File: config.mk
export PLATFORM = ihp-sg13g2
export DESIGN_NAME = ifetch32
export DESIGN_NICKNAME = d
export VERILOG_FILES = /design/src/rtl/ifetch32_pkg.sv /design/src/rtl/ifetch32_skid.sv /design/src/rtl/ifetch32.sv
export SDC_FILE = /design/constraint.sdc
export NUM_CORES = 1
export LEC_CHECK = 0
export BUFFER_PORTS_ARGS = -buffer_cell sg13g2_buf_2
export CORE_UTILIZATION = 59
export CTS_BUF_LIST = sg13g2_buf_8
export DETAILED_ROUTE_END_ITERATION = 10
export PLACE_DENSITY_LB_ADDON = 0.12
export SLEW_MARGIN = 5
export SYNTH_ARGS = -nofsm -noshare
export SYNTH_HDL_FRONTEND = slang
export SYNTH_SLANG_ARGS = --single-unit
File: constraint.sdc
create_clock -name clk -period 2.48 [get_ports clk]
set_input_delay 0.124 -clock clk [delete_from_list [all_inputs] [get_ports clk]]
set_output_delay 0.124 -clock clk [all_outputs]
set_load 0.1 [all_outputs]
File: src/rtl/ifetch32_pkg.sv
// Shared widths, constants, FSM encoding and branch-target helper for the
// ifetch32 instruction fetch stage.
package ifetch32_pkg;

  localparam int FULLW        = 32;
  localparam int BRANCH_SHIFT = 2;
  localparam logic [FULLW-1:0] NOP_I = 32'hF000_0000;

  typedef enum logic [1:0] {
    S_RUN   = 2'd0,
    S_HOLD  = 2'd1,
    S_REDIR = 2'd2
  } fetch_state_e;

  // Target is relative to the ARM-visible PC (word address + 8), word aligned.
  function automatic logic [FULLW-1:0] branch_target(input logic [FULLW-1:0] pc,
                                                     input logic [FULLW-1:0] off);
    logic [FULLW-1:0] t;
    t = pc + FULLW'(8) + off;
    t[BRANCH_SHIFT-1:0] = '0;
    return t;
  endfunction

endpackage

File: src/rtl/ifetch32_skid.sv
// One-entry skid buffer: catches the word returning from memory while decode
// is held by a downstream stall.
module fetch_skid
  import ifetch32_pkg::*;
(
  input  logic             clk,
  input  logic             rst,
  input  logic             load,
  input  logic             drain,
  input  logic             flush,
  input  logic [FULLW-1:0] d_i,
  input  logic [FULLW-1:0] d_pc,
  output logic             valid,
  output logic [FULLW-1:0] q_i,
  output logic [FULLW-1:0] q_pc
);

  logic             valid_q, valid_d;
  logic [FULLW-1:0] i_q, i_d;
  logic [FULLW-1:0] pc_q, pc_d;

  always_comb begin
    valid_d = valid_q;
    i_d     = i_q;
    pc_d    = pc_q;
    if (flush) begin
      valid_d = 1'b0;
    end else if (load) begin
      valid_d = 1'b1;
      i_d     = d_i;
      pc_d    = d_pc;
    end else if (drain) begin
      valid_d = 1'b0;
    end
  end

  always_ff @(posedge clk) begin
    if (rst) begin
      valid_q <= 1'b0;
      i_q     <= NOP_I;
      pc_q    <= '0;
    end else begin
      valid_q <= valid_d;
      i_q     <= i_d;
      pc_q    <= pc_d;
    end
  end

  assign valid = valid_q;
  assign q_i   = i_q;
  assign q_pc  = pc_q;

endmodule

File: src/rtl/ifetch32.sv
// Instruction fetch stage: PC generation, synchronous imem requests, decode
// register with one-entry skid, and branch redirect with wrong-path squash.
module ifetch32
  import ifetch32_pkg::*;
#(
  parameter logic [FULLW-1:0] RESET_PC = 32'h0000_0000
) (
  input  logic             clk,
  input  logic             rst,
  output logic [FULLW-1:0] imem_addr_out,
  output logic             imem_rd_out,
  input  logic [FULLW-1:0] imem_data_in,
  input  logic             stall_in,
  input  logic             ib_in,
  input  logic [FULLW-1:0] bv_in,
  input  logic             bl_in,
  output logic [FULLW-1:0] i_out,
  output logic             i_valid_out,
  output logic [FULLW-1:0] pc_out,
  output logic [FULLW-1:0] link_addr_out
);

  fetch_state_e     state_q, state_d;
  logic [FULLW-1:0] fetch_pc_q, fetch_pc_d;
  logic             f_valid_q, f_valid_d;
  logic [FULLW-1:0] f_pc_q, f_pc_d;
  logic [FULLW-1:0] dec_i_q, dec_i_d;
  logic [FULLW-1:0] dec_pc_q, dec_pc_d;
  logic             dec_v_q, dec_v_d;

  logic             issue, redirect;
  logic             skid_load, skid_drain, skid_flush;
  logic             skid_valid;
  logic [FULLW-1:0] skid_i, skid_pc;

  // The link value is always driven; bl_in carries no extra behaviour here.
  logic unused_bl;
  assign unused_bl = bl_in;

  fetch_skid u_skid (
    .clk   (clk),
    .rst   (rst),
    .load  (skid_load),
    .drain (skid_drain),
    .flush (skid_flush),
    .d_i   (imem_data_in),
    .d_pc  (f_pc_q),
    .valid (skid_valid),
    .q_i   (skid_i),
    .q_pc  (skid_pc)
  );

  // A branch is only honoured once the branch word is actually leaving decode.
  assign redirect = ib_in && dec_v_q && !stall_in;

  always_comb begin
    state_d    = state_q;
    fetch_pc_d = fetch_pc_q;
    dec_i_d    = dec_i_q;
    dec_pc_d   = dec_pc_q;
    dec_v_d    = dec_v_q;
    issue      = 1'b0;
    skid_load  = 1'b0;
    skid_drain = 1'b0;
    skid_flush = 1'b0;

    case (state_q)
      S_RUN, S_HOLD: begin
        if (redirect) begin
          state_d    = S_REDIR;
          fetch_pc_d = branch_target(dec_pc_q, bv_in);
          skid_flush = 1'b1;
          dec_v_d    = 1'b0;
          dec_i_d    = NOP_I;
        end else if (stall_in) begin
          if (f_valid_q) begin
            if (dec_v_q) begin
              skid_load = 1'b1;
            end else begin
              dec_v_d  = 1'b1;
              dec_i_d  = imem_data_in;
              dec_pc_d = f_pc_q;
            end
          end
          if (dec_v_q || f_valid_q) state_d = S_HOLD;
        end else begin
          issue   = 1'b1;
          state_d = S_RUN;
          if (skid_valid) begin
            skid_drain = 1'b1;
            dec_v_d    = 1'b1;
            dec_i_d    = skid_i;
            dec_pc_d   = skid_pc;
          end else if (f_valid_q) begin
            dec_v_d  = 1'b1;
            dec_i_d  = imem_data_in;
            dec_pc_d = f_pc_q;
          end else begin
            dec_v_d = 1'b0;
            dec_i_d = NOP_I;
          end
        end
      end
      S_REDIR: begin
        if (!stall_in) begin
          issue   = 1'b1;
          state_d = S_RUN;
        end
      end
      default: state_d = S_RUN;
    endcase

    if (issue) fetch_pc_d = fetch_pc_q + FULLW'(4);
    f_valid_d = issue;
    f_pc_d    = fetch_pc_q;
  end

  always_ff @(posedge clk) begin
    if (rst) begin
      state_q    <= S_RUN;
      fetch_pc_q <= RESET_PC;
      f_valid_q  <= 1'b0;
      f_pc_q     <= '0;
      dec_i_q    <= NOP_I;
      dec_pc_q   <= '0;
      dec_v_q    <= 1'b0;
    end else begin
      state_q    <= state_d;
      fetch_pc_q <= fetch_pc_d;
      f_valid_q  <= f_valid_d;
      f_pc_q     <= f_pc_d;
      dec_i_q    <= dec_i_d;
      dec_pc_q   <= dec_pc_d;
      dec_v_q    <= dec_v_d;
    end
  end

  assign imem_addr_out = fetch_pc_q;
  assign imem_rd_out   = issue && !rst;
  assign i_out         = dec_i_q;
  assign i_valid_out   = dec_v_q;
  assign pc_out        = dec_pc_q;
  assign link_addr_out = dec_pc_q + FULLW'(4);

endmodule
==> metrics, run 1 <==
I/O Buffers 189; Slew Viols, Final 0; placed insts 1894; row count 50; routed via count 11533; first-pass GRT wire length 73100 um; Worst Max-Slew Pin Slew 382 ps; Int Pwr 6.16 mW; Reg clk slew, reported paths 30 ps; Syn Area/Cell 14.7 um^2; Via density 5.70; core area 36400 um^2; largest net degree at the start of global routing 17; clock buffer count from CTS 49; worst hold path startpoint imem_data_in[28]; CP max stage cell dfrbpq_2; GR Overflow Total 0; Power per Cell Area 294 nW/um^2; combinational group share of total power 17.3%; utilization after layout 75.4%; n_diodes 0; family with the most delay on the worst path buffers and inverters; Initial Util 60.4%; HP Class in2reg; sequential share of the synthesized area 42.2%; CTS tree done; non-filler cells, final 2023; Placed Area 25300 um^2; GPL Wtd Cong 0.517; crit-path max FO 2; Yosys reg bits 189; synth-to-layout area growth 24.9%; CP Capture Type output pin; CTS max path bufs 3; crit path launch type flip-flop; Initial DRC Count 762; WP data required 2360 ps; final setup fails 5; Final min period 2620 ps; peak supply drop 11900 uV; CTS Root Cell buf_8; share of cells above drive strength 1 14.3%; Clock power frac 28.7%; sw frac 23.5%; max-fanout violation count 1; leakage 726 nW; Post-Syn Instances 1497; DPL Wire Length 36600 um; failing checks max-fanout violations, negative setup slack; DR DRC count 0; post-route ant nets 0; Worst Path Class, Setup reg2out; Layout Skew 7.98 ps; sequential share of power 54.0%; Tap Count 0; initial antenna violation count 0; die width 228 um; vias in the first global route 11220; RSZ-0062 raised after global routing true; status finished, violations left; Yosys cell types 39; Post-Route WL 47100 um; sw power 1.90 mW; io pins 199; clock sinks 189; drt first pass iters 5; Post-Syn Area 22000 um^2; die area 52000 um^2; Rel. slew slack 84.7%; hold slack 28.2 ps; fmax 381 MHz; H-tree levels 5; Filler cells 1661; final count of hold timing violations 0; total of max-cap violations 0; Yosys warnings 1; Layout Nets 2091; Worst Setup SP pc_out[2]; Critical Path Max Stage Delay 180 ps; WL per Instance 23.3 um; worst flop-to-flop path startpoint pc_out[10]; Die H 228 um; CP Buf/Inv Count 21; worst skew pair latency 300 ps; Finished Cell Area 27400 um^2; most frequent CP cell buf_1; CP Data Arrival Time 2500 ps; GRT Overall Usage 11.7%; Tcrit/Tclk final 106%; setup ws final -141 ps
## per-stage QoR
stage / setup TNS (ps) / worst slack (ps) / total power [mW]
after global routing: -2260 / -382 / 8.31
after detailed placement: -27.1 / -27.1 / 5.72
final: -551 / -141 / 8.06
after global placement: -2.49 / -2.49 / 5.69
after CTS: -729 / -215 / 8.04
after floorplan: -2220 / -435 / 5.39
## registers in the layout (all words and copies together), names as in the netlist
name,cells
f_valid_q,1
imem_addr_out,30
i_out,32
u_skid.valid,1
u_skid.q_pc,30
u_skid.q_i,32
i_valid_out,1
pc_out,30
f_pc_q,30
state_q,2
## tightest hold or removal path: cells and delay by family
family / cells / cell delay [ps]
buffers and inverters: 1 / 60
and+or+nand+nor: 2 / 80
## cell type report
cell class | instances | area, um^2 | area share, %
multi-input combinational | 1128 | 11300 | 41.0
sequential | 189 | 9280 | 33.8
timing repair buffer | 424 | 4140 | 15.1
tie | 195 | 1420 | 5.16
clock buffer | 49 | 1160 | 4.21
inverter | 35 | 191 | 0.694
clock inverter | 3 | 16.3 | 0.0595
## synth_stat cells, drive strengths merged
library cell  instances  area share, %
xnor2                74            4.9
and3                 11           0.64
nand4                14           0.69
a21oi               146            6.1
xor2                 37            2.4
and4                  4           0.26
nand3b                9           0.52
nor4                  6           0.35
dfrbpq              189             42
or3                   3           0.17
a221oi               19            1.3
and2                 48            2.0
or4                   2           0.13
inv                  35           0.87
or2                   5           0.21
nor3                 55            2.3
nand2b               17           0.70
a22oi                30            1.5
a21o                 23            1.3
tielo                 1          0.033
nand2               241            8.0
mux2                 65            5.4
nor2b                30            1.2
nor2                136            4.5
o21ai                98            4.0
tiehi                 1          0.033
buf                 143            6.0
nand3                55            2.3
## routing by layer
metal   track usage (%)  up-vias  wire [um]
Metal4            0.168        2       1840
Metal1                -     6037          -
Metal3             17.5      319      19500
Metal5                0        -         30
Metal2             30.4     5175      25700
## cells by family after synthesis
family	synth area share [%]
XOR/XNOR	7.33
multiplexers	5.37
other	0.0661
AND/OR/NAND/NOR	24.0
AO/OA/AOI/OAI	14.2
buffers and inverters	6.90
flip-flops	42.2
## worst paths after layout
path                                          end  slack (ps)  depth (start not counted)
worst max-delay path            link_addr_out[12]        -140                         25
worst min-delay path               u_skid.q_i[28]          30                          3
worst max register to register  imem_addr_out[29]         150                         13
worst min register to register    u_skid.q_pc[28]         290                          2
## power by group through the flow
stage          Sequential, mW  Combinational (mW)  Clock (mW)
6_report                 4.35                1.39        2.32
5_1_grt                  4.36                1.50        2.46
3_5_place_dp             4.39                1.33           0
4_1_cts                  4.35                1.37        2.33
2_1_floorplan            4.66               0.730           0
3_3_place_gp             4.38                1.31           0
## cell usage in the layout, fill, tap and decap left out, types with 8 or more instances in the layout
cell type / n
inv_1: 38
o21ai_1: 98
nor2b_1: 30
buf_2: 187
xor2_1: 37
nor3_1: 49
a21oi_1: 144
dfrbpq_1: 179
nand2b_1: 17
nand2_1: 233
tiehi: 189
nand4_1: 14
nor2_1: 133
dlygate4sd3_1: 28
mux2_1: 65
and2_1: 44
buf_8: 51
and3_1: 8
nand2_2: 8
a21o_1: 22
nand3_1: 55
dfrbpq_2: 10
nand3b_1: 9
a221oi_1: 19
buf_1: 194
xnor2_1: 74
a22oi_1: 30
buf_16: 11
## what timing repair did
item	4_1_cts	5_1_grt
gates resized for setup	2	22
setup buffers	8	41
endpoints found under the setup margin	11	18
endpoints found under the hold margin	30	0
pin swaps	8	25
hold buffers	28	0
Note: power is estimated with default switching activity, not from simulation.
==> run 2, diff against run 1 <==
--- a/config.mk
+++ b/config.mk
@@ -5,8 +5,9 @@
 export SDC_FILE = /design/constraint.sdc
 export NUM_CORES = 1
 export LEC_CHECK = 0
+export ABC_AREA = 1
 export BUFFER_PORTS_ARGS = -buffer_cell sg13g2_buf_2
-export CORE_UTILIZATION = 59
+export CORE_UTILIZATION = 58
 export CTS_BUF_LIST = sg13g2_buf_8
 export DETAILED_ROUTE_END_ITERATION = 10
 export PLACE_DENSITY_LB_ADDON = 0.12
==> metrics, run 2 <==
Placed Area 23600 um^2; status finished, violations left; Initial DRC Count 559; Layout Skew 6.37 ps; WL Metal2 22200 um; Syn Area/Cell 14.2 um^2; GPL Wtd Cong 0.527; fmax 345 MHz; top sig layer Metal5; CP Data Arrival Time 2780 ps; commonest non-fill, non-tap cell in the layout buf_1; Rel. slew slack 83.1%; Initial Util 58.9%; core area 33300 um^2; GRT Overall Usage 11.3%; row count 48; Post-Syn Area 19600 um^2; hold slack 33.8 ps; setup ws final -423 ps; Post-Syn Instances 1380; pre-CTS WS -152 ps; Finished Cell Area 25700 um^2; synth-to-layout area growth 31.0%; die area 47900 um^2; n_diodes 0; Metal4 routed WL 1860 um; CP Capture Type output pin; CTS tree done; clock buffer count from CTS 49; final setup fails 18; most frequent cells in the layout 249 x buf_1, 238 x a21oi_1, 189 x tiehi; DPL Wire Length 31300 um; Yosys warnings 1; Worst Max-Slew Pin Slew 424 ps; routed via count 10558; die width 219 um; critical path, cell by cell nand2_2 > nor3_2 > nand2_2 > nor3_2 > nand2_2 > nor2b_2 > nand2_2 > nor3_2 > nand2_2 > nor2b_2 > nand3_1 > nor3_2 > nand3_1 > nor2_2 > inv_2 > nor3_2 > nand2_2 > nor2b_2 > nand3_1 > nor2b_2 > nand2_2 > xnor2_1 > buf_16; HP Class in2reg; WL per Instance 20.9 um; Die H 219 um; top cell type's share of synthesized area 47.3%; Post-Route WL 41400 um; io pins 199; Slew Viols, Final 0; Yosys cell types 31; CTS Root Cell buf_8; Critical Path Max Stage Delay 180 ps; sequential share of the synthesized area 47.3%; total of max-cap violations 0; post-route ant nets 0; GR Overflow Total 0; clock sinks 189; top cells by count, synth 243 x a21oi_1, 189 x dfrbpq_1, 189 x nand2_1; vias in the first global route 10299; crit path launch type flip-flop; leakage 637 nW; Via density 5.33; Power per Cell Area 332 nW/um^2; I/O Buffers 189; crit-path max FO 2; CTS max path bufs 3; Layout Nets 2045; dominant cell type by area after synthesis dfrbpq_1; DR DRC count 0; initial antenna violation count 0; first-pass GRT wire length 64800 um; most common cell in the netlist a21oi_1; H-tree levels 5; Synth area leaders dfrbpq_1 47%, a21oi_1 11%, o21ai_1 7.1%; RSZ-0062 raised after global routing true; Tap Count 0; largest net degree at the start of global routing 17; most frequent CP cell nand2_2; Synth Flop Type dfrbpq_1; final count of hold timing violations 0; peak supply drop 9360 uV; Final min period 2900 ps; share of cells above drive strength 1 17.4%; Worst Path Class, Setup reg2out; failing checks max-fanout violations, negative setup slack; Metal3 Wirelength 17300 um; Tcrit/Tclk final 117%; Yosys reg bits 189; max-fanout violation count 1; drt first pass iters 5; CP max stage cell dfrbpq_2; worst skew pair latency 300 ps; Reg clk slew, reported paths 30 ps; WP data required 2360 ps
-- run 2: cell count changes in the layout (fill, tap and decap cells not counted), moves of 34 or more --
cell,delta
inv_1,+109
nand2_1,-67
nand3_1,-35
buf_1,+55
mux2_1,-65
o21ai_1,+55
nor3_1,-34
a21oi_1,+94
-- run 2: where the power goes --
group | switching (mW) | internal, mW | total, mW
Clock | 0.865 | 1.45 | 2.32
Sequential | 0.104 | 4.36 | 4.47
Combinational | 1.24 | 0.483 | 1.72
Total | 2.21 | 6.30 | 8.51
-- run 2: final timing paths --
kind | startpoint | to | slack (ps) | cells after the start
max | pc_out[3] | link_addr_out[31] | -420 | 23
min | stall_in | state_q[1] | 30 | 3
max reg2reg | imem_addr_out[3] | imem_addr_out[12] | -250 | 35
min reg2reg | state_q[1] | state_q[0] | 290 | 1
-- run 2: cell families after synthesis --
logic type,share of synthesized area [%]
AND/OR/NAND/NOR,17.4
AO/OA/AOI/OAI,20.3
buffers and inverters,8.33
flip-flops,47.3
XOR/XNOR,6.67
other,0.0741
-- run 2: per-layer routing --
layer	vias to the layer above	global-route usage [%]
Metal1	5639	-
Metal3	322	17.0
Metal4	2	0.414
Metal2	4595	29.2
Metal5	-	0
-- run 2: worst max-delay path: cells and delay by family, from the launching register on --
family / cells / cell delay, ps
buffers and inverters: 2 / 180
XOR/XNOR: 1 / 160
flip-flops: 1 / 180
AND/OR/NAND/NOR: 20 / 1940
-- run 2: through the flow --
stage / util, % / cells / power [mW] / setup TNS [ps]
2_1_floorplan: - / 1573 / 5.72 / -7100
3_3_place_gp: 70.9 / 1839 / 6.11 / -191
3_5_place_dp: 70.9 / 1839 / 6.15 / -666
4_1_cts: 76.7 / 1981 / 8.51 / -3320
5_1_grt: 77.1 / 1980 / 8.80 / -8230
6_report: 77.1 / 1980 / 8.51 / -3610
-- run 2: repair_timing --
action / CTS / global route
hold buffers: 1 / 0
pin swaps: 12 / 28
setup buffers: 87 / 59
setup endpoints to repair: 14 / 25
gates resized for setup: 17 / 43
endpoints found under the hold margin: 2 / 0
cloned: 0 / 0
-- run 2: cell type report --
cell class	instances	area, um^2
inverters	150	833
multi-input cells	938	8840
repair buffers	453	4120
tie cells	195	1420
clock buffers	49	1160
clock inverters	6	32.7
flip-flops and latches	189	9270
fillers	1492	7600
==> run 3, diff against run 2 <==
--- a/config.mk
+++ b/config.mk
@@ -5,9 +5,8 @@
 export SDC_FILE = /design/constraint.sdc
 export NUM_CORES = 1
 export LEC_CHECK = 0
-export ABC_AREA = 1
 export BUFFER_PORTS_ARGS = -buffer_cell sg13g2_buf_2
-export CORE_UTILIZATION = 58
+export CORE_UTILIZATION = 59
 export CTS_BUF_LIST = sg13g2_buf_8
 export DETAILED_ROUTE_END_ITERATION = 10
 export PLACE_DENSITY_LB_ADDON = 0.12
==> constraint.sdc (replaced) <==
create_clock -name clk -period 2.7 [get_ports clk]
set_input_delay 0.135 -clock clk [delete_from_list [all_inputs] [get_ports clk]]
set_output_delay 0.135 -clock clk [all_outputs]
set_load 0.1 [all_outputs]
==> metrics, run 3 (synthesis gave the netlist of run 1 again) <==
status finished, violations left; failing checks max-fanout violations; crit path launch type flip-flop; power consumption 7.37 mW; routed via count 11239; Reg clk slew, reported paths 30 ps; Layout Nets 2041; largest net degree at the start of global routing 17; n_diodes 0; utilization after layout 73.6%; RSZ-0062 raised after global routing true; crit-path max FO 4; share of cells above drive strength 1 13.7%; Layout Skew 6.80 ps; GPL Wtd Cong 0.524; Tcrit/Tclk final 99.4%; final count of hold timing violations 0; HP Class in2reg; fmax 372 MHz; final setup fails 0; commonest non-fill, non-tap cell in the layout nand2_1; CTS max path bufs 3; CTS Root Cell buf_8; total of max-cap violations 0; DPL Wire Length 36000 um; WP data required 2570 ps; WL per Instance 23.5 um; die area 52000 um^2; Initial Util 60.4%; vias in the first global route 10923; Rel. slew slack 79.8%; GRT Overall Usage 11.6%; CP Capture Type output pin; Slew Viols, Final 0; synth-to-layout area growth 21.8%; DR DRC count 0; Power per Cell Area 275 nW/um^2; clock sinks 189; Global Route Metal3 Usage 17.0%; GR Overflow Total 0; initial antenna violation count 0; Top Usage Layer GRT Metal2; CTS tree done; Tap Count 0; leakage 748 nW; row count 50; peak supply drop 6220 uV; most frequent cells in the layout 239 x nand2_1, 189 x tiehi, 185 x buf_2; Via density 5.69; Metal4 usage 0.152%; Post-Route WL 46400 um; CP Data Arrival Time 2550 ps; Final min period 2680 ps; max-fanout violation count 1; Worst Max-Slew Pin Slew 507 ps; Initial DRC Count 734; Worst Path Class, Setup reg2out; Metal2 usage 30.8%; first-pass GRT wire length 72400 um; post-route ant nets 0; clock buffer count from CTS 49; worst skew pair latency 310 ps; core area 36400 um^2; io pins 199; I/O Buffers 189; Die H 228 um; H-tree levels 5; die width 228 um; drt first pass iters 4
## run 3: changes by cell type in the layout (fill, tap and decap cells not counted), sizes merged, moves of 22 or more
cell   change
and2      +37
buf       -92
nand2     +39
inv      -117
a22oi     +30
o21ai     -55
a21oi     -99
a21o      +22
nand3     +35
xnor2     +22
nor3      +33
mux2      +65
## run 3: metal layers
| layer | routed length [um] | share of wire [%] |
|---|---|---|
| Metal5 | 2 | 0.0043 |
| Metal4 | 1380 | 3.0 |
| Metal3 | 19200 | 41 |
| Metal2 | 25900 | 56 |
## run 3: what timing repair did
action / in CTS / in global routing
endpoints found under the setup margin: 6 / 15
hold endpoints to repair: 11 / 3
pin swaps: 9 / 14
setup buffers: 20 / 17
resized for setup: 2 / 9
hold buffers: 11 / 3
## run 3: layout make-up
| cell class | instances | area [um^2] |
|---|---|---|
| clock buffer | 49 | 1160 |
| multi-input combinational | 1128 | 11200 |
| inverter | 35 | 191 |
| timing repair buffer | 374 | 3510 |
| sequential | 189 | 9270 |
| clock inverter | 4 | 21.8 |
| tie | 195 | 1420 |
| fill | 1753 | 9610 |
## run 3: power by group
part,internal [mW],switching (mW),total (mW)
registers,3.93,0.0745,4.00
clock network,1.33,0.800,2.13
logic,0.370,0.865,1.24
total,5.63,1.74,7.37
## run 3: final timing paths
kind / from / to / slack [ps] / cells after the start
worst max register to register: pc_out[5] / imem_addr_out[29] / 190 / 15
worst max-delay path: pc_out[2] / link_addr_out[29] / 20 / 16
worst min-delay path: imem_data_in[0] / u_skid.q_i[0] / 20 / 3
worst min register to register: i_out[10] / i_out[10] / 290 / 2
## run 3: worst max-delay path, stage by stage (launching register included)
cell,delay [ps]
dfrbpq_2,190
nand4_1,140
buf_2,120
nor3_2,110
nand3_1,150
nor2_2,90
and3_2,160
and4_2,190
nand3_1,100
buf_2,110
nor3_2,140
and2_2,150
and2_2,130
buf_1,90
nand2_2,50
xnor2_1,170
buf_16,140
## run 3: metrics by stage
stage	instance area [um^2]	setup TNS, ps	cells	worst slack (ps)	hold WS, ps
floorplan	23400	-703	1690	-227	241
global placement	25000	0	1870	130	276
detailed placement	25000	0	1870	82.3	283
CTS	26500	0	1954	20.3	0.0199
global route	26800	-959	1974	-193	2.01
finish	26800	0	1974	15.4	18.1
